Note: the PDK is modified. The flow below ran on IHP SG13G2 with a modified .lib file, in which the cells' delays, pin capacitances and power were randomly rescaled. The results are therefore not those of the original IHP SG13G2. The other PDK files (.lef, .gds, wire RC) are unchanged.

===== config.mk =====
export PLATFORM = ihp-sg13g2
export DESIGN_NAME = ondra_pport_bridge
export DESIGN_NICKNAME = d
export VERILOG_FILES = /design/src/rtl/ondra_pkg.sv /design/src/rtl/ondra_sync_fifo.sv /design/src/rtl/ondra_pport_bridge.sv
export SDC_FILE = /design/constraint.sdc
export NUM_CORES = 1
export LEC_CHECK = 0
export BUFFER_PORTS_ARGS = -buffer_cell sg13g2_buf_2
export CORE_ASPECT_RATIO = 1.4
export CORE_MARGIN = 18
export CORE_UTILIZATION = 40
export CTS_CLUSTER_SIZE = 5
export DETAILED_ROUTE_END_ITERATION = 16
export GPL_ROUTABILITY_DRIVEN = 0
export LIB_FILES = /design/modified/sg13g2_stdcell_typ_1p20V_25C.lib
export SYNTH_ARGS = -nofsm -noshare
export SYNTH_HDL_FRONTEND = slang
export SYNTH_SLANG_ARGS = --single-unit

===== constraint.sdc =====
create_clock -name clk_sys -period 1.1 [get_ports clk_sys]
set_clock_uncertainty 0.15 [all_clocks]
set_input_delay 0.22 -clock clk_sys [delete_from_list [all_inputs] [get_ports clk_sys]]
set_output_delay 0.22 -clock clk_sys [all_outputs]
set_load 0.02 [all_outputs]

===== src/rtl/ondra_pkg.sv =====
// Shared types and parameter defaults for the Ondra parallel-port write bridge.
package ondra_pkg;

   localparam int DEF_DATA_W      = 8;
   localparam int DEF_NUM_DEV     = 2;
   localparam int DEF_FIFO_DEPTH  = 4;
   localparam int DEF_SYNC_STAGES = 2;
   localparam int DEF_WR_PULSE    = 4;
   localparam int DEF_GAP         = 2;
   localparam int SEL_W           = 3;

   typedef enum logic [1:0] {
      ST_IDLE,
      ST_SETUP,
      ST_STROBE,
      ST_HOLD
   } state_t;

endpackage


===== src/rtl/ondra_sync_fifo.sv =====
// Single-clock capture FIFO with first-word fall-through read and occupancy count.
module ondra_sync_fifo #(
   parameter  int WIDTH = 11,
   parameter  int DEPTH = 4,
   localparam int PTR_W = $clog2(DEPTH),
   localparam int LVL_W = $clog2(DEPTH) + 1
) (
   input  logic             clk_sys,
   input  logic             reset_n,
   input  logic             push,
   input  logic [WIDTH-1:0] push_data,
   input  logic             pop,
   output logic [WIDTH-1:0] pop_data,
   output logic             full,
   output logic             empty,
   output logic [LVL_W-1:0] level
);

   logic [WIDTH-1:0] mem [DEPTH];
   logic [PTR_W-1:0] wr_ptr;
   logic [PTR_W-1:0] rd_ptr;

   // NOTE: storage is not reset; the pointers and level decide what is valid, so clearing them flushes the FIFO.
   always_ff @(posedge clk_sys) begin
      if (push) mem[wr_ptr] <= push_data;
   end

   // Pointers are exactly log2(DEPTH) bits wide, so increments wrap on their own.
   always_ff @(posedge clk_sys) begin
      if (!reset_n) begin
         wr_ptr <= '0;
         rd_ptr <= '0;
         level  <= '0;
      end else begin
         if (push) wr_ptr <= wr_ptr + 1'b1;
         if (pop)  rd_ptr <= rd_ptr + 1'b1;
         case ({push, pop})
            2'b10:   level <= level + 1'b1;
            2'b01:   level <= level - 1'b1;
            default: level <= level;
         endcase
      end
   end

   assign pop_data = mem[rd_ptr];
   assign full     = (level == LVL_W'(DEPTH));
   assign empty    = (level == '0);

endmodule


===== src/rtl/ondra_pport_bridge.sv =====
// Captures CPU parallel-port writes on strobe fall and replays them as timed
// active-low write strobes to slow devices paced by dev_ce_i.
module ondra_pport_bridge
   import ondra_pkg::*;
#(
   parameter  int DATA_W      = DEF_DATA_W,
   parameter  int NUM_DEV     = DEF_NUM_DEV,
   parameter  int FIFO_DEPTH  = DEF_FIFO_DEPTH,
   parameter  int SYNC_STAGES = DEF_SYNC_STAGES,
   parameter  int WR_PULSE    = DEF_WR_PULSE,
   parameter  int GAP         = DEF_GAP,
   localparam int LVL_W       = $clog2(FIFO_DEPTH) + 1
) (
   input  logic               clk_sys,
   input  logic               reset_n,
   input  logic [DATA_W-1:0]  pd_i,
   input  logic [SEL_W-1:0]   dev_sel_i,
   input  logic               stb_n_i,
   input  logic               dev_ce_i,
   input  logic               clr_err_i,
   output logic [DATA_W-1:0]  dev_data_o,
   output logic [NUM_DEV-1:0] dev_wr_n_o,
   output logic               dev_en_o,
   output logic [LVL_W-1:0]   level_o,
   output logic               busy_o,
   output logic               ovf_o,
   output logic               sel_err_o
);

   localparam int CNT_MAX = (WR_PULSE > GAP) ? WR_PULSE : GAP;
   localparam int CNT_W   = $clog2(CNT_MAX + 1);
   localparam logic [SEL_W:0] NUM_DEV_L = (SEL_W + 1)'(NUM_DEV);

   logic [SYNC_STAGES-1:0]  stb_sync;
   logic [SYNC_STAGES-1:0]  arm_sh;
   logic                    stb_prev;
   logic                    armed;
   logic                    stb_fall;
   logic                    sel_ok;
   logic                    fifo_push;
   logic                    fifo_pop;
   logic                    fifo_full;
   logic                    fifo_empty;
   logic [DATA_W+SEL_W-1:0] fifo_rd;
   state_t                  state;
   logic [SEL_W-1:0]        cur_sel;
   logic [CNT_W-1:0]        cnt;
   logic [NUM_DEV-1:0]      wr_onehot;

   // Edges are accepted only after the synchroniser has seen a genuine high
   // strobe since reset, so a strobe already low at reset release is ignored.
   always_ff @(posedge clk_sys) begin
      if (!reset_n) begin
         stb_sync <= '1;
         stb_prev <= 1'b1;
         arm_sh   <= '0;
         armed    <= 1'b0;
      end else begin
         stb_sync <= {stb_sync[SYNC_STAGES-2:0], stb_n_i};
         stb_prev <= stb_sync[SYNC_STAGES-1];
         arm_sh   <= {arm_sh[SYNC_STAGES-2:0], 1'b1};
         if (arm_sh[SYNC_STAGES-1] && stb_sync[SYNC_STAGES-1]) armed <= 1'b1;
      end
   end

   assign stb_fall  = armed && stb_prev && !stb_sync[SYNC_STAGES-1];
   assign sel_ok    = ({1'b0, dev_sel_i} < NUM_DEV_L);
   assign fifo_pop  = (state == ST_IDLE) && !fifo_empty;
   assign fifo_push = stb_fall && sel_ok && (!fifo_full || fifo_pop);

   ondra_sync_fifo #(
      .WIDTH (DATA_W + SEL_W),
      .DEPTH (FIFO_DEPTH)
   ) u_fifo (
      .clk_sys   (clk_sys),
      .reset_n   (reset_n),
      .push      (fifo_push),
      .push_data ({dev_sel_i, pd_i}),
      .pop       (fifo_pop),
      .pop_data  (fifo_rd),
      .full      (fifo_full),
      .empty     (fifo_empty),
      .level     (level_o)
   );

   // NOTE: every combinational output gets a default before the loop so no latch is inferred.
   always_comb begin
      wr_onehot = '0;
      for (int i = 0; i < NUM_DEV; i++) wr_onehot[i] = (cur_sel == SEL_W'(i));
   end

   always_ff @(posedge clk_sys) begin
      if (!reset_n) begin
         state      <= ST_IDLE;
         dev_data_o <= '0;
         cur_sel    <= '0;
         cnt        <= '0;
         dev_wr_n_o <= '1;
      end else begin
         case (state)
            ST_IDLE: begin
               if (!fifo_empty) begin
                  state      <= ST_SETUP;
                  dev_data_o <= fifo_rd[DATA_W-1:0];
                  cur_sel    <= fifo_rd[DATA_W +: SEL_W];
               end
            end
            ST_SETUP: begin
               state      <= ST_STROBE;
               cnt        <= '0;
               dev_wr_n_o <= ~wr_onehot;
            end
            ST_STROBE: begin
               if (dev_ce_i) begin
                  if (cnt == CNT_W'(WR_PULSE - 1)) begin
                     state      <= ST_HOLD;
                     cnt        <= '0;
                     dev_wr_n_o <= '1;
                  end else begin
                     cnt <= cnt + 1'b1;
                  end
               end
            end
            ST_HOLD: begin
               if (dev_ce_i) begin
                  if (cnt == CNT_W'(GAP - 1)) begin
                     state <= ST_IDLE;
                     cnt   <= '0;
                  end else begin
                     cnt <= cnt + 1'b1;
                  end
               end
            end
            default: begin
               state      <= ST_IDLE;
               dev_wr_n_o <= '1;
            end
         endcase
      end
   end

   // A new error in the same cycle as clr_err_i wins, keeping the flag set.
   always_ff @(posedge clk_sys) begin
      if (!reset_n) begin
         dev_en_o  <= 1'b0;
         ovf_o     <= 1'b0;
         sel_err_o <= 1'b0;
      end else begin
         if (fifo_push) dev_en_o <= 1'b1;
         if (stb_fall && sel_ok && fifo_full && !fifo_pop) ovf_o <= 1'b1;
         else if (clr_err_i)                               ovf_o <= 1'b0;
         if (stb_fall && !sel_ok) sel_err_o <= 1'b1;
         else if (clr_err_i)      sel_err_o <= 1'b0;
      end
   end

   assign busy_o = (state != ST_IDLE) || !fifo_empty;

endmodule


===== ihp-sg13g2_excerpts/config.mk =====
# Excerpt of ihp-sg13g2/config.mk
# A value set with ?= is a default, which the design's own settings replace.
export DONT_USE_CELLS += \
sg13g2_lgcp_1 \
sg13g2_sighold \
sg13g2_slgcp_1 \
sg13g2_dfrbp_2
export IO_PLACER_V ?= Metal2
export IO_PLACER_H ?= Metal3
export CORE_MARGIN ?= 17.5
export PLACE_DENSITY ?= 0.65
export MIN_ROUTING_LAYER    ?= Metal2
export MAX_ROUTING_LAYER    ?= Metal5

===== ihp-sg13g2_excerpts/tech.lef =====
# Excerpt of ihp-sg13g2/lef/sg13g2_tech.lef
LAYER Metal1
  TYPE ROUTING ;
  DIRECTION HORIZONTAL ;
  PITCH 0.42 ;
  WIDTH 0.16 ;
END Metal1
LAYER Metal2
  TYPE ROUTING ;
  DIRECTION VERTICAL ;
  PITCH 0.48 ;
  WIDTH 0.20 ;
END Metal2
LAYER Metal3
  TYPE ROUTING ;
  DIRECTION HORIZONTAL ;
  PITCH 0.42 ;
  WIDTH 0.20 ;
END Metal3
LAYER Metal4
  TYPE ROUTING ;
  DIRECTION VERTICAL ;
  PITCH 0.48 ;
  WIDTH 0.20 ;
END Metal4
LAYER Metal5
  TYPE ROUTING ;
  DIRECTION HORIZONTAL ;
  PITCH 0.42 ;
  WIDTH 0.20 ;
END Metal5
# Excerpt of ihp-sg13g2/lef/sg13g2_stdcell.lef
SITE CoreSite
  CLASS CORE ;
  SIZE 0.48 BY 3.78 ;
END CoreSite

===== ihp-sg13g2_excerpts/setRC.tcl =====
# Excerpt of ihp-sg13g2/setRC.tcl
# kohm/um and pF/um, for estimates until the routed wires are extracted.
set_layer_rc -layer Metal2 -resistance 2.53519E-03 -capacitance 1.69121E-04
set_layer_rc -layer Metal3 -resistance 1.54329E-03 -capacitance 1.82832E-04
set_layer_rc -layer Metal4 -resistance 6.31424E-04 -capacitance 1.66454E-04
set_layer_rc -layer Metal5 -resistance 6.84051E-04 -capacitance 8.57431E-05
set_wire_rc -signal -resistance 2.07259E-03 -capacitance 1.73072E-04
set_wire_rc -clock -resistance 2.48603E-03 -capacitance 1.44812E-04

===== ihp-sg13g2_excerpts/modified/cells.lib =====
/* Modified .lib (not the original IHP SG13G2 values) */
/* Excerpt of the modified library that the flow read. Cells: for some kinds of gate, the type with
   the most instances after synthesis of the first run. It also covers part of the worst setup path
   after layout of the first run. Delay tables are given for some arcs of that path, cut to the rows
   and columns near its slews and loads. Of an arc's conditions, only those that set its delay on
   the path are kept. Further tables are examples, with their first few index points only. Other
   cells, attributes and tables are omitted. */
/* /design/modified/sg13g2_stdcell_typ_1p20V_25C.lib (modified) */
library (sg13g2_stdcell_typ_1p20V_25C) {
  delay_model : table_lookup;
  capacitive_load_unit (1,pf);
  leakage_power_unit : "1pW";
  time_unit : "1ns";
  voltage_unit : "1V";
  input_threshold_pct_fall : 50;
  input_threshold_pct_rise : 50;
  nom_voltage : 1.2;
  output_threshold_pct_fall : 50;
  output_threshold_pct_rise : 50;
  slew_lower_threshold_pct_fall : 20;
  slew_lower_threshold_pct_rise : 20;
  slew_upper_threshold_pct_fall : 80;
  slew_upper_threshold_pct_rise : 80;
  power_lut_template (POWER_7x7ds1) {
    variable_1 : input_transition_time;
    variable_2 : total_output_net_capacitance;
  }
  lu_table_template (TIMING_DELAY_7x7ds1) {
    variable_1 : input_net_transition;
    variable_2 : total_output_net_capacitance;
  }
  power_lut_template (passive_POWER_7x1ds1) {
    variable_1 : input_transition_time;
  }
  cell (sg13g2_a21oi_1) {
    area : 9.072;
    cell_leakage_power : 172.86;
    pin (Y) {
      direction : "output";
      function : "!((A1*A2)+B1)";
      max_capacitance : 0.3;
      timing () {
        related_pin : "A1";
        timing_sense : negative_unate;
        timing_type : combinational;
        cell_rise (TIMING_DELAY_7x7ds1) {
          index_1 ("0.0186, 0.0966");
          index_2 ("0.001, 0.0234, 0.039");
          values ( \
            "0.0558231, 0.212657, 0.319796", \
            "0.0864509, 0.251283, 0.358927" \
          );
        }
      }
      internal_power () {
        related_pin : "B1";
        rise_power (POWER_7x7ds1) {
          index_1 ("0.0186, 0.0966");
          index_2 ("0.001, 0.0234, 0.039");
          values ( \
            "0.00180792, 0.00216864, 0.00213536", \
            "0.00176, 0.00196801, 0.00200673" \
          );
        }
      }
    }
    pin (A1) {
      direction : "input";
      capacitance : 0.00322489;
    }
    pin (A2) {
      direction : "input";
      capacitance : 0.00326295;
    }
    pin (B1) {
      direction : "input";
      capacitance : 0.00307977;
    }
  }
  cell (sg13g2_and2_1) {
    area : 9.072;
    cell_leakage_power : 277.972;
    pin (X) {
      direction : "output";
      function : "(A*B)";
      max_capacitance : 0.3;
      timing () {
        related_pin : "A";
        timing_sense : positive_unate;
        timing_type : combinational;
        cell_rise (TIMING_DELAY_7x7ds1) {
          index_1 ("0.0186, 0.0966");
          index_2 ("0.001, 0.0234");
          values ( \
            "0.0696124, 0.141836", \
            "0.103412, 0.176657" \
          );
        }
      }
    }
    pin (A) {
      direction : "input";
      capacitance : 0.00256799;
    }
    pin (B) {
      direction : "input";
      capacitance : 0.00256148;
    }
  }
  cell (sg13g2_buf_1) {
    area : 7.2576;
    cell_leakage_power : 167.682;
    pin (X) {
      direction : "output";
      function : "A";
      max_capacitance : 0.3;
    }
    pin (A) {
      direction : "input";
      capacitance : 0.00233129;
    }
  }
  cell (sg13g2_buf_8) {
    area : 23.5872;
    pin (X) {
      direction : "output";
      function : "A";
      max_capacitance : 2.4;
      timing () {
        related_pin : "A";
        timing_sense : positive_unate;
        timing_type : combinational;
        cell_rise (TIMING_DELAY_7x7ds1) {
          index_1 ("0.0186, 0.0966");
          index_2 ("0.001, 0.1872, 0.312");
          values ( \
            "0.0486072, 0.111979, 0.150143", \
            "0.0815003, 0.145895, 0.183929" \
          );
        }
      }
    }
    pin (A) {
      direction : "input";
      capacitance : 0.00882275;
    }
  }
  cell (sg13g2_dfrbpq_1) {
    area : 48.9888;
    cell_leakage_power : 755.564;
    pin (Q) {
      direction : "output";
      function : "IQ";
      max_capacitance : 0.3;
    }
    pin (CLK) {
      direction : "input";
      capacitance : 0.00213265;
      internal_power () {
        rise_power (passive_POWER_7x1ds1) {
          index_1 ("0.0186, 0.0966, 0.174");
          values ( \
            "0.00938978, 0.00906142, 0.00908386" \
          );
        }
      }
    }
    pin (D) {
      direction : "input";
      capacitance : 0.00109311;
    }
    pin (RESET_B) {
      direction : "input";
      capacitance : 0.00391673;
    }
    ff (IQ,IQN) {
      clear : "RESET_B'";
      clocked_on : "CLK";
      next_state : "D";
    }
  }
  cell (sg13g2_dfrbpq_2) {
    area : 50.8032;
    pin (Q) {
      direction : "output";
      function : "IQ";
      max_capacitance : 0.6;
      timing () {
        related_pin : "CLK";
        timing_sense : non_unate;
        timing_type : rising_edge;
        cell_rise (TIMING_DELAY_7x7ds1) {
          index_1 ("0.0186, 0.0966");
          index_2 ("0.001, 0.0468");
          values ( \
            "0.139008, 0.198573", \
            "0.170173, 0.229732" \
          );
        }
      }
    }
    pin (CLK) {
      direction : "input";
      capacitance : 0.00213988;
    }
    pin (D) {
      direction : "input";
      capacitance : 0.00109593;
    }
    pin (RESET_B) {
      direction : "input";
      capacitance : 0.00395065;
    }
    ff (IQ,IQN) {
      clear : "RESET_B'";
      clocked_on : "CLK";
      next_state : "D";
    }
  }
  cell (sg13g2_inv_1) {
    area : 5.4432;
    cell_leakage_power : 91.3546;
    pin (Y) {
      direction : "output";
      function : "!(A)";
      max_capacitance : 0.3;
      timing () {
        related_pin : "A";
        timing_sense : negative_unate;
        timing_type : combinational;
        cell_rise (TIMING_DELAY_7x7ds1) {
          index_1 ("0.0186, 0.0966, 0.174");
          index_2 ("0.001, 0.0234");
          values ( \
            "0.0310527, 0.128194", \
            "0.0601484, 0.192342", \
            "0.0746835, 0.243155" \
          );
        }
      }
    }
    pin (A) {
      direction : "input";
      capacitance : 0.00289612;
    }
  }
  cell (sg13g2_mux2_1) {
    area : 18.144;
    cell_leakage_power : 349.801;
    pin (X) {
      direction : "output";
      function : "(!S*A0)+(S*A1)";
      max_capacitance : 0.3;
      timing () {
        related_pin : "S";
        timing_sense : negative_unate;
        timing_type : combinational;
        when : "(A0 * !A1)";
        cell_fall (TIMING_DELAY_7x7ds1) {
          index_1 ("0.0186, 0.0966, 0.174");
          index_2 ("0.001, 0.0234");
          values ( \
            "0.184347, 0.27223", \
            "0.228749, 0.316536", \
            "0.257044, 0.344673" \
          );
        }
      }
      internal_power () {
        related_pin : "S";
        rise_power (POWER_7x7ds1) {
          index_1 ("0.0186, 0.0966");
          index_2 ("0.001, 0.0234");
          values ( \
            "0.0137059, 0.0142806", \
            "0.013568, 0.0141136" \
          );
        }
      }
    }
    pin (A0) {
      direction : "input";
      capacitance : 0.00289177;
    }
    pin (A1) {
      direction : "input";
      capacitance : 0.00299999;
    }
    pin (S) {
      direction : "input";
      capacitance : 0.00525232;
    }
  }
  cell (sg13g2_nand2_1) {
    area : 7.2576;
    cell_leakage_power : 214.488;
    pin (Y) {
      direction : "output";
      function : "!(A*B)";
      max_capacitance : 0.3;
    }
    pin (A) {
      direction : "input";
      capacitance : 0.0031168;
    }
    pin (B) {
      direction : "input";
      capacitance : 0.00321637;
    }
  }
  cell (sg13g2_nand4_1) {
    area : 10.8864;
    pin (Y) {
      direction : "output";
      function : "!(A*B*C*D)";
      max_capacitance : 0.3;
      timing () {
        related_pin : "D";
        timing_sense : negative_unate;
        timing_type : combinational;
        cell_rise (TIMING_DELAY_7x7ds1) {
          index_1 ("0.0186, 0.0966");
          index_2 ("0.001, 0.0234");
          values ( \
            "0.0300756, 0.0881021", \
            "0.0594691, 0.126682" \
          );
        }
      }
    }
    pin (A) {
      direction : "input";
      capacitance : 0.00310071;
    }
    pin (B) {
      direction : "input";
      capacitance : 0.00325117;
    }
    pin (C) {
      direction : "input";
      capacitance : 0.0032714;
    }
    pin (D) {
      direction : "input";
      capacitance : 0.00323929;
    }
  }
  cell (sg13g2_nor2_1) {
    area : 7.2576;
    cell_leakage_power : 171.652;
    pin (Y) {
      direction : "output";
      function : "!(A+B)";
      max_capacitance : 0.3;
      timing () {
        related_pin : "A";
        timing_sense : negative_unate;
        timing_type : combinational;
        cell_rise (TIMING_DELAY_7x7ds1) {
          index_1 ("0.0186, 0.0966");
          index_2 ("0.001, 0.0234");
          values ( \
            "0.0570491, 0.235167", \
            "0.0892304, 0.277494" \
          );
        }
      }
    }
    pin (A) {
      direction : "input";
      capacitance : 0.00218929;
    }
    pin (B) {
      direction : "input";
      capacitance : 0.00210172;
    }
  }
  cell (sg13g2_o21ai_1) {
    area : 9.072;
    cell_leakage_power : 164.632;
    pin (Y) {
      direction : "output";
      function : "!((A1+A2)*B1)";
      max_capacitance : 0.3;
      timing () {
        related_pin : "A1";
        timing_sense : negative_unate;
        timing_type : combinational;
        cell_rise (TIMING_DELAY_7x7ds1) {
          index_1 ("0.0186, 0.0966, 0.174");
          index_2 ("0.001, 0.0234, 0.039");
          values ( \
            "0.0634994, 0.212446, 0.314435", \
            "0.0905809, 0.24323, 0.345488", \
            "0.10819, 0.269577, 0.372209" \
          );
        }
      }
    }
    pin (A1) {
      direction : "input";
      capacitance : 0.00289953;
    }
    pin (A2) {
      direction : "input";
      capacitance : 0.00287292;
    }
    pin (B1) {
      direction : "input";
      capacitance : 0.00276028;
    }
  }
  cell (sg13g2_or2_1) {
    area : 9.072;
    pin (X) {
      direction : "output";
      function : "(A+B)";
      max_capacitance : 0.3;
      timing () {
        related_pin : "A";
        timing_sense : positive_unate;
        timing_type : combinational;
        cell_rise (TIMING_DELAY_7x7ds1) {
          index_1 ("0.0186, 0.0966, 0.174");
          index_2 ("0.001, 0.0234");
          values ( \
            "0.0569304, 0.123564", \
            "0.0944657, 0.161628", \
            "0.118672, 0.186713" \
          );
        }
      }
    }
    pin (A) {
      direction : "input";
      capacitance : 0.00192563;
    }
    pin (B) {
      direction : "input";
      capacitance : 0.00179175;
    }
  }
  cell (sg13g2_or4_1) {
    area : 14.5152;
    cell_leakage_power : 279.245;
    pin (X) {
      direction : "output";
      function : "(A+B+C+D)";
      max_capacitance : 0.3;
    }
    pin (A) {
      direction : "input";
      capacitance : 0.00201852;
    }
    pin (B) {
      direction : "input";
      capacitance : 0.00194778;
    }
    pin (C) {
      direction : "input";
      capacitance : 0.00192222;
    }
    pin (D) {
      direction : "input";
      capacitance : 0.00185819;
    }
  }
  cell (sg13g2_tiehi) {
    area : 7.2576;
    cell_leakage_power : 105.1;
    pin (L_HI) {
      direction : "output";
      function : "1";
    }
  }
  cell (sg13g2_xnor2_1) {
    area : 14.5152;
    cell_leakage_power : 249.302;
    pin (Y) {
      direction : "output";
      function : "!(A^B)";
      max_capacitance : 0.3;
      timing () {
        related_pin : "A";
        timing_sense : non_unate;
        timing_type : combinational;
        cell_rise (TIMING_DELAY_7x7ds1) {
          index_1 ("0.0186, 0.0966");
          index_2 ("0.001, 0.0234");
          values ( \
            "0.0473246, 0.162181", \
            "0.0712859, 0.190167" \
          );
        }
      }
    }
    pin (A) {
      direction : "input";
      capacitance : 0.00393525;
    }
    pin (B) {
      direction : "input";
      capacitance : 0.00356182;
    }
  }
}

(results with the modified .lib)
Cells and area after synthesis of the first run, for the excerpt's cell types
- cells by type (cell type ; number ; total area (µm²)):
    dfrbpq_1 ; 78 ; 3821.1
    mux2_1 ; 38 ; 689.5
    a21oi_1 ; 18 ; 163.3
    o21ai_1 ; 16 ; 145.2
    nand2_1 ; 15 ; 108.9
    nor2_1 ; 14 ; 101.6
    and2_1 ; 11 ; 99.8
    nand4_1 ; 10 ; 108.9
    inv_1 ; 10 ; 54.4
    buf_1 ; 9 ; 65.3
    or4_1 ; 2 ; 29.0
    xnor2_1 ; 2 ; 29.0
    or2_1 ; 2 ; 18.1
    buf_8 ; 1 ; 23.6
    tiehi ; 1 ; 7.3
    types not in the excerpt (17) ; 61 ; 956.1
    all cells ; 288 ; 6421.0

Slew, load and delay along the final worst setup path of the first run
With extracted wires. A load is pins plus wire; the timer also models wire resistance, so a delay can differ from the table's value at that load.
- kind: flip-flop to flip-flop
- launch clock arrival: 0.2516 ns
- arcs (cell type ; pins ; transitions ; wire delay to the input (ns) ; slew at the input (ns) ; fanout ; load (pF) ; arc delay (ns) ; arrival at the output (ns)):
    dfrbpq_2 ; CLK -> Q ; rise -> rise ; 0.0000 ; 0.0217 ; 2 ; 0.0177 ; 0.1618 ; 0.4134
    or2_1 ; A -> X ; rise -> rise ; 0.0003 ; 0.0404 ; 2 ; 0.0126 ; 0.1018 ; 0.5155
    nand4_1 ; A -> Y ; rise -> fall ; 0.0002 ; 0.0604 ; 1 ; 0.0095 ; 0.1238 ; 0.6395
    buf_2 ; A -> X ; fall -> fall ; 0.0002 ; 0.1221 ; 5 ; 0.0224 ; 0.1172 ; 0.7569
    nand4_1 ; D -> Y ; fall -> rise ; 0.0003 ; 0.0422 ; 1 ; 0.0061 ; 0.0528 ; 0.8100
    buf_4 ; A -> X ; rise -> rise ; 0.0001 ; 0.0559 ; 2 ; 0.0334 ; 0.1019 ; 0.9121
    buf_8 ; A -> X ; rise -> rise ; 0.0005 ; 0.0429 ; 4 ; 0.0402 ; 0.0718 ; 0.9843
    mux2_1 ; S -> X ; rise -> fall ; 0.0013 ; 0.0289 ; 1 ; 0.0032 ; 0.1987 ; 1.1843
- arrival time: 1.1843 ns
- data required time: 1.0986 ns
- path slack: -0.0857 ns

(results with the modified .lib)
==> results.yml, run 1 <==
critical_path:
  required_ps: 1100
  critical_path_class: "reg2reg"
  setup.worst_path.start_class: "flop"
  cp_data_arrival_time_ps: 1180
  worst_setup_path_end_kind: "flop"
  cp_max_fo: 5
logic_synthesis:
  synth_flop_cell: "dfrbpq_1"
  synth_commonest_cells: "78 x dfrbpq_1, 38 x mux2_1, 18 x a21oi_1, 16 x o21ai_1, 15 x nand2_1"
  ys_seq_elements: 78
  yosysMostFrequentCell: "dfrbpq_1"
  synth_cell_types: 32
  ys_warn_count: 1
  synth.avg_cell_area_um2: 22.3
  synth_top_cell_by_area: "dfrbpq_1"
  synth_top_area_share_pct: 59.5
  synthTopCellsByArea: "dfrbpq_1 60%, mux2_1 11%, mux4_1 6.5%, a21oi_1 2.5%, o21ai_1 2.3%"
  ys_seq_area_share_pct: 59.5
  syn_inst: 288
  netlist_area_mm2: 0.00642
routing:
  viasPerCell: 5.41
  wl_um: 11100
  firstDrtPassIters: 4
  routed-via-count: 2552
  drtIter0Drc: 116
  wire_per_inst_um: 23.4
  drcViolationCount: 0
  ant_nets: 0
sta:
  max_slew_margin_pct: 91.3
  finalSetupTns_ps: -2410
  finalHoldViolations: 0
  fmax_mhz: 843
  drv_fanout: 1
  slew_violations: 0
  final.min_clock_period_ps: 1190
  tightest_slew_ps: 218
  setup_viol: 47
  worst_slack_ps: -85.7
  min_period_over_period_pct: 108
  rsz0062_at_grt: "yes"
layout:
  layout.cells.non_filler: 472
  syn2layout_area_growth_pct: 37.4
  ff_latch_area_mm2: 0.00383
  layout-drive-gt1-share_pct: 23.1
  fin_nets: 488
  n_fill_cell: 808
  diodes: 0
  multi_input_area_mm2: 0.00241
run_status:
  status: "finished with violations"
  violations: "fanout limit, setup timing"
pwr:
  vdd_drop_max_mv: 6.37
  power.total_mw: 6.78
  leakagePower_nw: 869
  powerDensity_mw_per_mm2: 768
floorplanning:
  io_pins: 33
  die_h_um: 186
  core_mm2: 0.0157
  design.die.area_mm2: 0.0266
  tap_cells: 0
  initial_core_util_pct: 40.9
  row_count: 39
  fp.dieW_um: 143
global_routing:
  grtUsageTotal_pct: 6.04
  grt_max_degree: 17
  grt_pass1_vias: 2679
  grt_pass1_wl_um: 17500
  antenna_found_initial: 0
  grt.overflow.total: 0
clock_network:
  cts.sinks: 78
  cts_buffers: 17
  cts_buffer_depth: 2
  clk_latency_ps: 250
  cts_root_buf: "buf_8"
  ctsHtreeMaxLevel: 4
  path_clk_slew_ps: 20
  cts_tree: "built"
run:
  drv_cap: 0
placement:
  place_inst: 435
  port_buffers: 32
  hpwlAfterDp_um: 8150
min_path:
  hold_class: "in2reg"
[where the power goes]
part,total (mW),switching [mW],internal (mW)
Clock,3.26,0.834,2.42
Sequential,3.33,0.0164,3.31
Combinational,0.192,0.0805,0.111
Total,6.78,0.931,5.85
[critical path, cell delays in order, from the launching register on]
cell and delay, ps:
dfrbpq_2 160, or2_1 100, nand4_1 120, buf_2 120, nand4_1 50, buf_4 100
buf_8 70, mux2_1 200
[metrics by stage]
step / cell area (um2) / util (%) / worst slack [ps] / hold slack, ps
after floorplan: 6990 / - / -81.6 / 59.8
after global placement: 7610 / 48.5 / -275 / 78.8
after detailed placement: 7610 / 48.5 / -294 / 77.1
after CTS: 8620 / 54.9 / -86.5 / 33.0
after global routing: 8830 / 56.2 / -181 / 22.1
final: 8830 / 56.2 / -85.7 / 49.1
[area by class of cell]
class / instances / share of cell area [%]
repair buffers: 106 / 13.5
inverters: 10 / 0.637
multi-input cells: 181 / 27.4
clock buffers: 19 / 8.66
tie cells: 78 / 6.41
flip-flops and latches: 78 / 43.4
[layer usage]
metal | global-route usage, % | routed length, um
Metal2 | 16.6 | 6680
Metal3 | 8.43 | 4220
Metal4 | 0 | 155
Metal5 | 0 | 0
[kinds of logic (layout without fill, tap and decap cells)]
logic type	count (synthesis)	in the layout	share of synthesized area, %
AOI/OAI and AO/OA	41	41	6.13
xor gates and xnor gates	3	3	0.678
buffers and inverters	28	135	3.70
DFF	78	78	59.5
muxes	49	49	17.3
other	1	78	0.113
and+or+nand+nor	88	88	12.6
[flip-flops by register name, indices dropped and copies added (netlist names)]
| register | flops |
|---|---|
| dev_data_o | 8 |
| dev_en_o | 1 |
| stb_sync | 2 |
| u_fifo.level | 3 |
| sel_err_o | 1 |
| arm_sh | 2 |
| u_fifo.rd_ptr | 2 |
| ovf_o | 1 |
| state | 2 |
| u_fifo.wr_ptr | 2 |
| cnt | 3 |
| armed | 1 |
| stb_prev | 1 |
| u_fifo.mem | 44 |
| cur_sel | 3 |
| dev_wr_n_o | 2 |
[what timing repair did]
item	4_1_cts	5_1_grt
pin swaps	6	18
hold buffers	1	0
resized for setup	25	29
setup buffers	11	9
endpoints found under the hold margin	1	0
endpoints found under the setup margin	57	68
[cell usage in the layout, fill, tap and decap left out, types with 6 or more instances in the layout]
cell type  netlist  layout
tiehi            1      78
dfrbpq_1        78      74
buf_2            4      52
mux2_1          38      38
buf_1            9      34
buf_16           0      18
a21oi_1         18      17
o21ai_1         16      16
buf_8            1      13
nor2_1          14      12
mux4_1          11      11
nand2_1         15      11
and2_1          11      11
nand4_1         10      10
inv_1           10       9
nand2b_1         7       7
buf_4            4       7
nand3_1          6       6
[worst paths after layout]
check	cells after the start	slack, ps	start	to
max reg2reg	7	-90	state[1]$_SDFFE_PN0P_	u_fifo.mem[0][7]$_DFFE_PP_
max	7	-90	state[1]$_SDFFE_PN0P_	u_fifo.mem[0][7]$_DFFE_PP_
min	2	50	pd_i[3]	u_fifo.mem[2][3]$_DFFE_PP_
min reg2reg	1	80	arm_sh[0]$_DFF_P_	arm_sh[1]$_SDFF_PN0_
Power figures use the tool's default switching activity.
==> inputs of run 2 (changes only) <==
--- a/config.mk
+++ b/config.mk
@@ -8,7 +8,7 @@
 export BUFFER_PORTS_ARGS = -buffer_cell sg13g2_buf_2
 export CORE_ASPECT_RATIO = 1.4
 export CORE_MARGIN = 18
-export CORE_UTILIZATION = 40
+export CORE_UTILIZATION = 30
 export CTS_CLUSTER_SIZE = 5
 export DETAILED_ROUTE_END_ITERATION = 16
 export GPL_ROUTABILITY_DRIVEN = 0
(results with the modified .lib)
==> run 2 against run 1 <==
Effect of this change:
- the flow still finishes with violations (fanout limit, setup timing)
- clock power barely moved
- total power rose by 0.17%
- sequential power barely moved
- sequential cell count did not move
- largest cell class unchanged
- first-iteration DRC count fell by 40%
- register-to-register slack improved by 30 ps
- non-clock buffer count fell by 10
- worst setup slack got worse by 12 ps
- critical path depth fell by 3
==> results.yml, run 2 (synthesis gave the netlist of run 1 again) <==
placement:
  port_buffers: 32
  placed_cell_area_mm2: 0.00750
  dp_slack_ps: -243
  place_inst: 427
  hpwlAfterDp_um: 8650
clock_network:
  cts_buffers: 17
  clk_latency_ps: 250
  cts_tree: "built"
  path_clk_slew_ps: 20
  ctsHtreeMaxLevel: 4
  cts_buffer_depth: 2
  cts.sinks: 78
  cts_root_buf: "buf_8"
layout:
  layout.cells.non_filler: 462
  fin_area_mm2: 0.00857
  top_regs: "u_fifo.mem (44), dev_data_o (8)"
  layout_common_cells: "78 x tiehi, 74 x dfrbpq_1, 51 x buf_2, 38 x mux2_1, 32 x buf_1"
  layout_commonest_cell: "tiehi"
  syn2layout_area_growth_pct: 33.5
  fin_util_pct: 40.8
  n_fill_cell: 1257
  diodes: 0
  top_register: "u_fifo.mem"
  layout-drive-gt1-share_pct: 21.0
  fin_nets: 478
  largest_reg_flops: 44
global_routing:
  grtUsageTotal_pct: 4.92
  grt_max_degree: 17
  grt.overflow.total: 0
  antenna_found_initial: 0
  grt_pass1_wl_um: 18400
  grt_pass1_vias: 2769
critical_path:
  worst_path_dominant_cell_family: "simple AND/OR/NAND/NOR gates"
  path_cells: "nor3_2, buf_4, nand2_2, buf_8"
  worst-path-buf-inv: 2
  slowest_delay_ps: 170
  slowest_stage: "nor3_2"
  required_ps: 730
  cp_num_cells: 4
  setup.worst_path.start_class: "flop"
  worst_setup_path_end_kind: "output port"
  cp_max_fo: 2
  reg2reg_depth: 7
  critical_path_class: "reg2out"
  cp_data_arrival_time_ps: 830
routing:
  drtIter0Drc: 70
  wl_um: 11400
  ant_nets: 0
  firstDrtPassIters: 4
  routed-via-count: 2526
  drcViolationCount: 0
  viasPerCell: 5.47
  wire_per_inst_um: 24.7
sta:
  rsz0062_at_grt: "yes"
  whs_ps: 50.6
  finalHoldViolations: 0
  fmax_mhz: 835
  slew_violations: 0
  finalSetupTns_ps: -1390
  worst_slack_ps: -97.8
  final.min_clock_period_ps: 1200
  drv_fanout: 1
  min_period_over_period_pct: 109
  tightest_slew_ps: 230
  max_slew_margin_pct: 90.8
  setup_viol: 37
pwr:
  leakagePower_nw: 1470
  vdd_drop_max_mv: 9.42
  powerDensity_mw_per_mm2: 792
  power.total_mw: 6.79
floorplanning:
  design.die.area_mm2: 0.0334
  core_mm2: 0.0210
  die_h_um: 209
  initial_core_util_pct: 30.6
  row_count: 45
  tap_cells: 0
  io_pins: 33
  fp.dieW_um: 160
min_path:
  hold_path_depth: 2
  hold_class: "in2reg"
run_status:
  status: "finished with violations"
  violations: "fanout limit, setup timing"
run:
  drv_cap: 0
## run 2: routing by layer
| layer | wire, um | share of wire (%) | up-vias | GRT usage [%] |
|---|---|---|---|---|
| Metal1 | - | - | 1371 | - |
| Metal2 | 6830 | 60 | 1125 | 13.2 |
| Metal3 | 4510 | 39 | 30 | 7.17 |
| Metal4 | 94 | 0.82 | 0 | 0 |
| Metal5 | 0 | 0 | - | 0 |
## run 2: power by group
group          internal, mW  switching, mW
Clock                  2.42          0.845
Combinational         0.112         0.0786
Sequential             3.31         0.0174
Total                  5.85          0.941
## run 2: final timing paths
| path | start | to | slack, ps |
|---|---|---|---|
| setup / recovery | u_fifo.level[2]$_SDFFE_PN0P_ | busy_o | -100 |
| hold / removal | pd_i[5] | u_fifo.mem[2][5]$_DFFE_PP_ | 50 |
| setup reg to reg | stb_sync[1]$_SDFF_PN1_ | u_fifo.mem[3][8]$_DFFE_PP_ | -60 |
| hold reg to reg | arm_sh[0]$_DFF_P_ | arm_sh[1]$_SDFF_PN0_ | 80 |
## run 2: layout make-up
class	instances	area (um2)	share of cell area, %
Tie cell	78	566	6.61
Timing Repair Buffer	96	956	11.2
Clock buffer	19	764	8.91
Multi-Input combinational cell	181	2400	28.0
Sequential cell	78	3830	44.7
Inverter	10	56.2	0.656
## run 2: timing repair
action,4_1_cts,5_1_grt
setup endpoints to repair,53,61
hold buffers,2,0
setup buffers,11,4
pin swaps,6,13
endpoints found under the hold margin,4,0
resized for setup,16,21
==> inputs of run 3 (changes only) <==
--- a/config.mk
+++ b/config.mk
@@ -13,6 +13,7 @@
 export DETAILED_ROUTE_END_ITERATION = 16
 export GPL_ROUTABILITY_DRIVEN = 0
 export LIB_FILES = /design/modified/sg13g2_stdcell_typ_1p20V_25C.lib
+export SKIP_CTS_REPAIR_TIMING = 1
 export SYNTH_ARGS = -nofsm -noshare
 export SYNTH_HDL_FRONTEND = slang
 export SYNTH_SLANG_ARGS = --single-unit
(results with the modified .lib)
==> run 3 against run 2 <==
Effect of this change:
- the run still ends with fanout limit, setup timing unresolved
- highest routed layer unchanged
- fmax is 2.5% higher
- clock power hardly changed
- largest cell class unchanged
- final cell count is 0.22% lower
- first-iteration DRC count is 20% higher
- register-to-register slack hardly changed
- non-clock buffer count is 1 lower
- worst setup slack better by 30 ps
==> results.yml, run 3 (synthesis gave the netlist of run 1 again) <==
min_path:
  hold_path_depth: 2
  hold_class: "in2reg"
run:
  drv_cap: 0
layout:
  largest_reg_flops: 44
  fin_area_mm2: 0.00856
  top_register: "u_fifo.mem"
  layout_commonest_cell: "tiehi"
  layout-drive-gt1-share_pct: 21.0
  diodes: 0
  fin_nets: 477
  top_regs: "u_fifo.mem (44), dev_data_o (8)"
  syn2layout_area_growth_pct: 33.3
  layout_common_cells: "78 x tiehi, 74 x dfrbpq_1, 51 x buf_2, 38 x mux2_1, 32 x buf_1"
global_routing:
  antenna_found_initial: 0
  grt_pass1_vias: 2699
  grt_pass1_wl_um: 17900
  grt.overflow.total: 0
  grtUsageTotal_pct: 4.80
  grt_max_degree: 17
sta:
  fmax_mhz: 856
  rsz0062_at_grt: "yes"
  slew_violations: 0
  final.min_clock_period_ps: 1170
  min_period_over_period_pct: 106
  setup_viol: 39
  max_slew_margin_pct: 91.4
  worst_slack_ps: -68.1
  finalHoldViolations: 0
  tightest_slew_ps: 216
  drv_fanout: 1
clock_network:
  cts_buffers: 17
  cts_buffer_depth: 2
  cts_root_buf: "buf_8"
  ctsHtreeMaxLevel: 4
  cts_tree: "built"
  cts.sinks: 78
  clk_latency_ps: 250
  path_clk_slew_ps: 20
floorplanning:
  tap_cells: 0
  initial_core_util_pct: 30.6
  die_h_um: 209
  io_pins: 33
  row_count: 45
  core_mm2: 0.0210
  design.die.area_mm2: 0.0334
  fp.dieW_um: 160
routing:
  drt-metal2-wl_um: 6710
  ant_nets: 0
  wl_um: 11400
  routed-via-count: 2512
  wire_per_inst_um: 24.6
  wl_metal4_um: 147
  top_layer: "Metal4"
  drcViolationCount: 0
  drtIter0Drc: 84
  routed-wl-metal3_um: 4500
  firstDrtPassIters: 4
  viasPerCell: 5.45
critical_path:
  slowest_delay_ps: 160
  path_cells: "nor3_2, buf_4, nand2_2, buf_8"
  worst_setup_path_end_kind: "output port"
  cp_max_fo: 4
  cp_data_arrival_time_ps: 800
  critical_path_class: "reg2out"
  worst-path-buf-inv: 2
  setup.worst_path.start_class: "flop"
  required_ps: 730
  worst_path_dominant_cell_family: "simple AND/OR/NAND/NOR gates"
  reg2reg_depth: 7
  slowest_stage: "dfrbpq_2"
  cp_num_cells: 4
pwr:
  powerDensity_mw_per_mm2: 793
  leakagePower_nw: 1470
  vdd_drop_max_mv: 8.84
run_status:
  status: "finished with violations"
  violations: "fanout limit, setup timing"
placement:
  placed_cell_area_mm2: 0.00750
  hpwlAfterDp_um: 8650
  dp_slack_ps: -243
  port_buffers: 32
run 3: cell count changes in the layout (fill, tap and decap cells not counted):
cell	previous run	this run
buf_4	7	6
inv_1	9	8
inv_2	1	2
run 3: power breakdown:
part | switching (mW) | internal, mW
registers | 0.0174 | 3.31
clock network | 0.842 | 2.42
logic | 0.0779 | 0.112
run 3: worst reg2reg max path: cells and delay by family (launching register included):
family                 cells  stage delay [ps]
buffers and inverters      3              280
AND/OR/NAND/NOR            3              320
flip-flops                 1              150
multiplexers               1              170
run 3: area by class of cell:
cell class / count / area [um2]
Timing Repair Buffer: 95 / 942
Multi-Input combinational cell: 181 / 2400
Fill cell: 1267 / 12400
Clock buffer: 19 / 764
Inverter: 10 / 58.1
Sequential cell: 78 / 3830
Tie cell: 78 / 566
run 3: layer usage:
layer   vias to the layer above  global-route usage, %
Metal5                        -                      0
Metal4                        0                      0
Metal3                       51                   7.09
Metal2                     1092                   12.8
Metal1                     1369                      -
run 3: stage by stage:
stage	std cells	power (mW)	hold WS [ps]	TNS [ps]	utilization, %
3_5_place_dp	427	3.53	73.9	-8950	35.8
2_1_floorplan	365	3.47	59.8	-2610	-
5_1_grt	461	6.97	38.1	-5480	40.8
6_report	461	6.78	50.8	-1390	40.8
3_3_place_gp	427	3.52	69.5	-8200	35.8
4_1_cts	446	6.83	-101	-4530	39.4
run 3: path summary, 6_finish.rpt:
path         slack, ps                    endpoint                    startpoint
max                -70                      busy_o  u_fifo.level[0]$_SDFFE_PN0P_
min                 50  u_fifo.mem[2][5]$_DFFE_PP_                       pd_i[5]
max reg2reg        -60  u_fifo.mem[2][2]$_DFFE_PP_        stb_sync[1]$_SDFF_PN1_
min reg2reg         80        arm_sh[1]$_SDFF_PN0_             arm_sh[0]$_DFF_P_
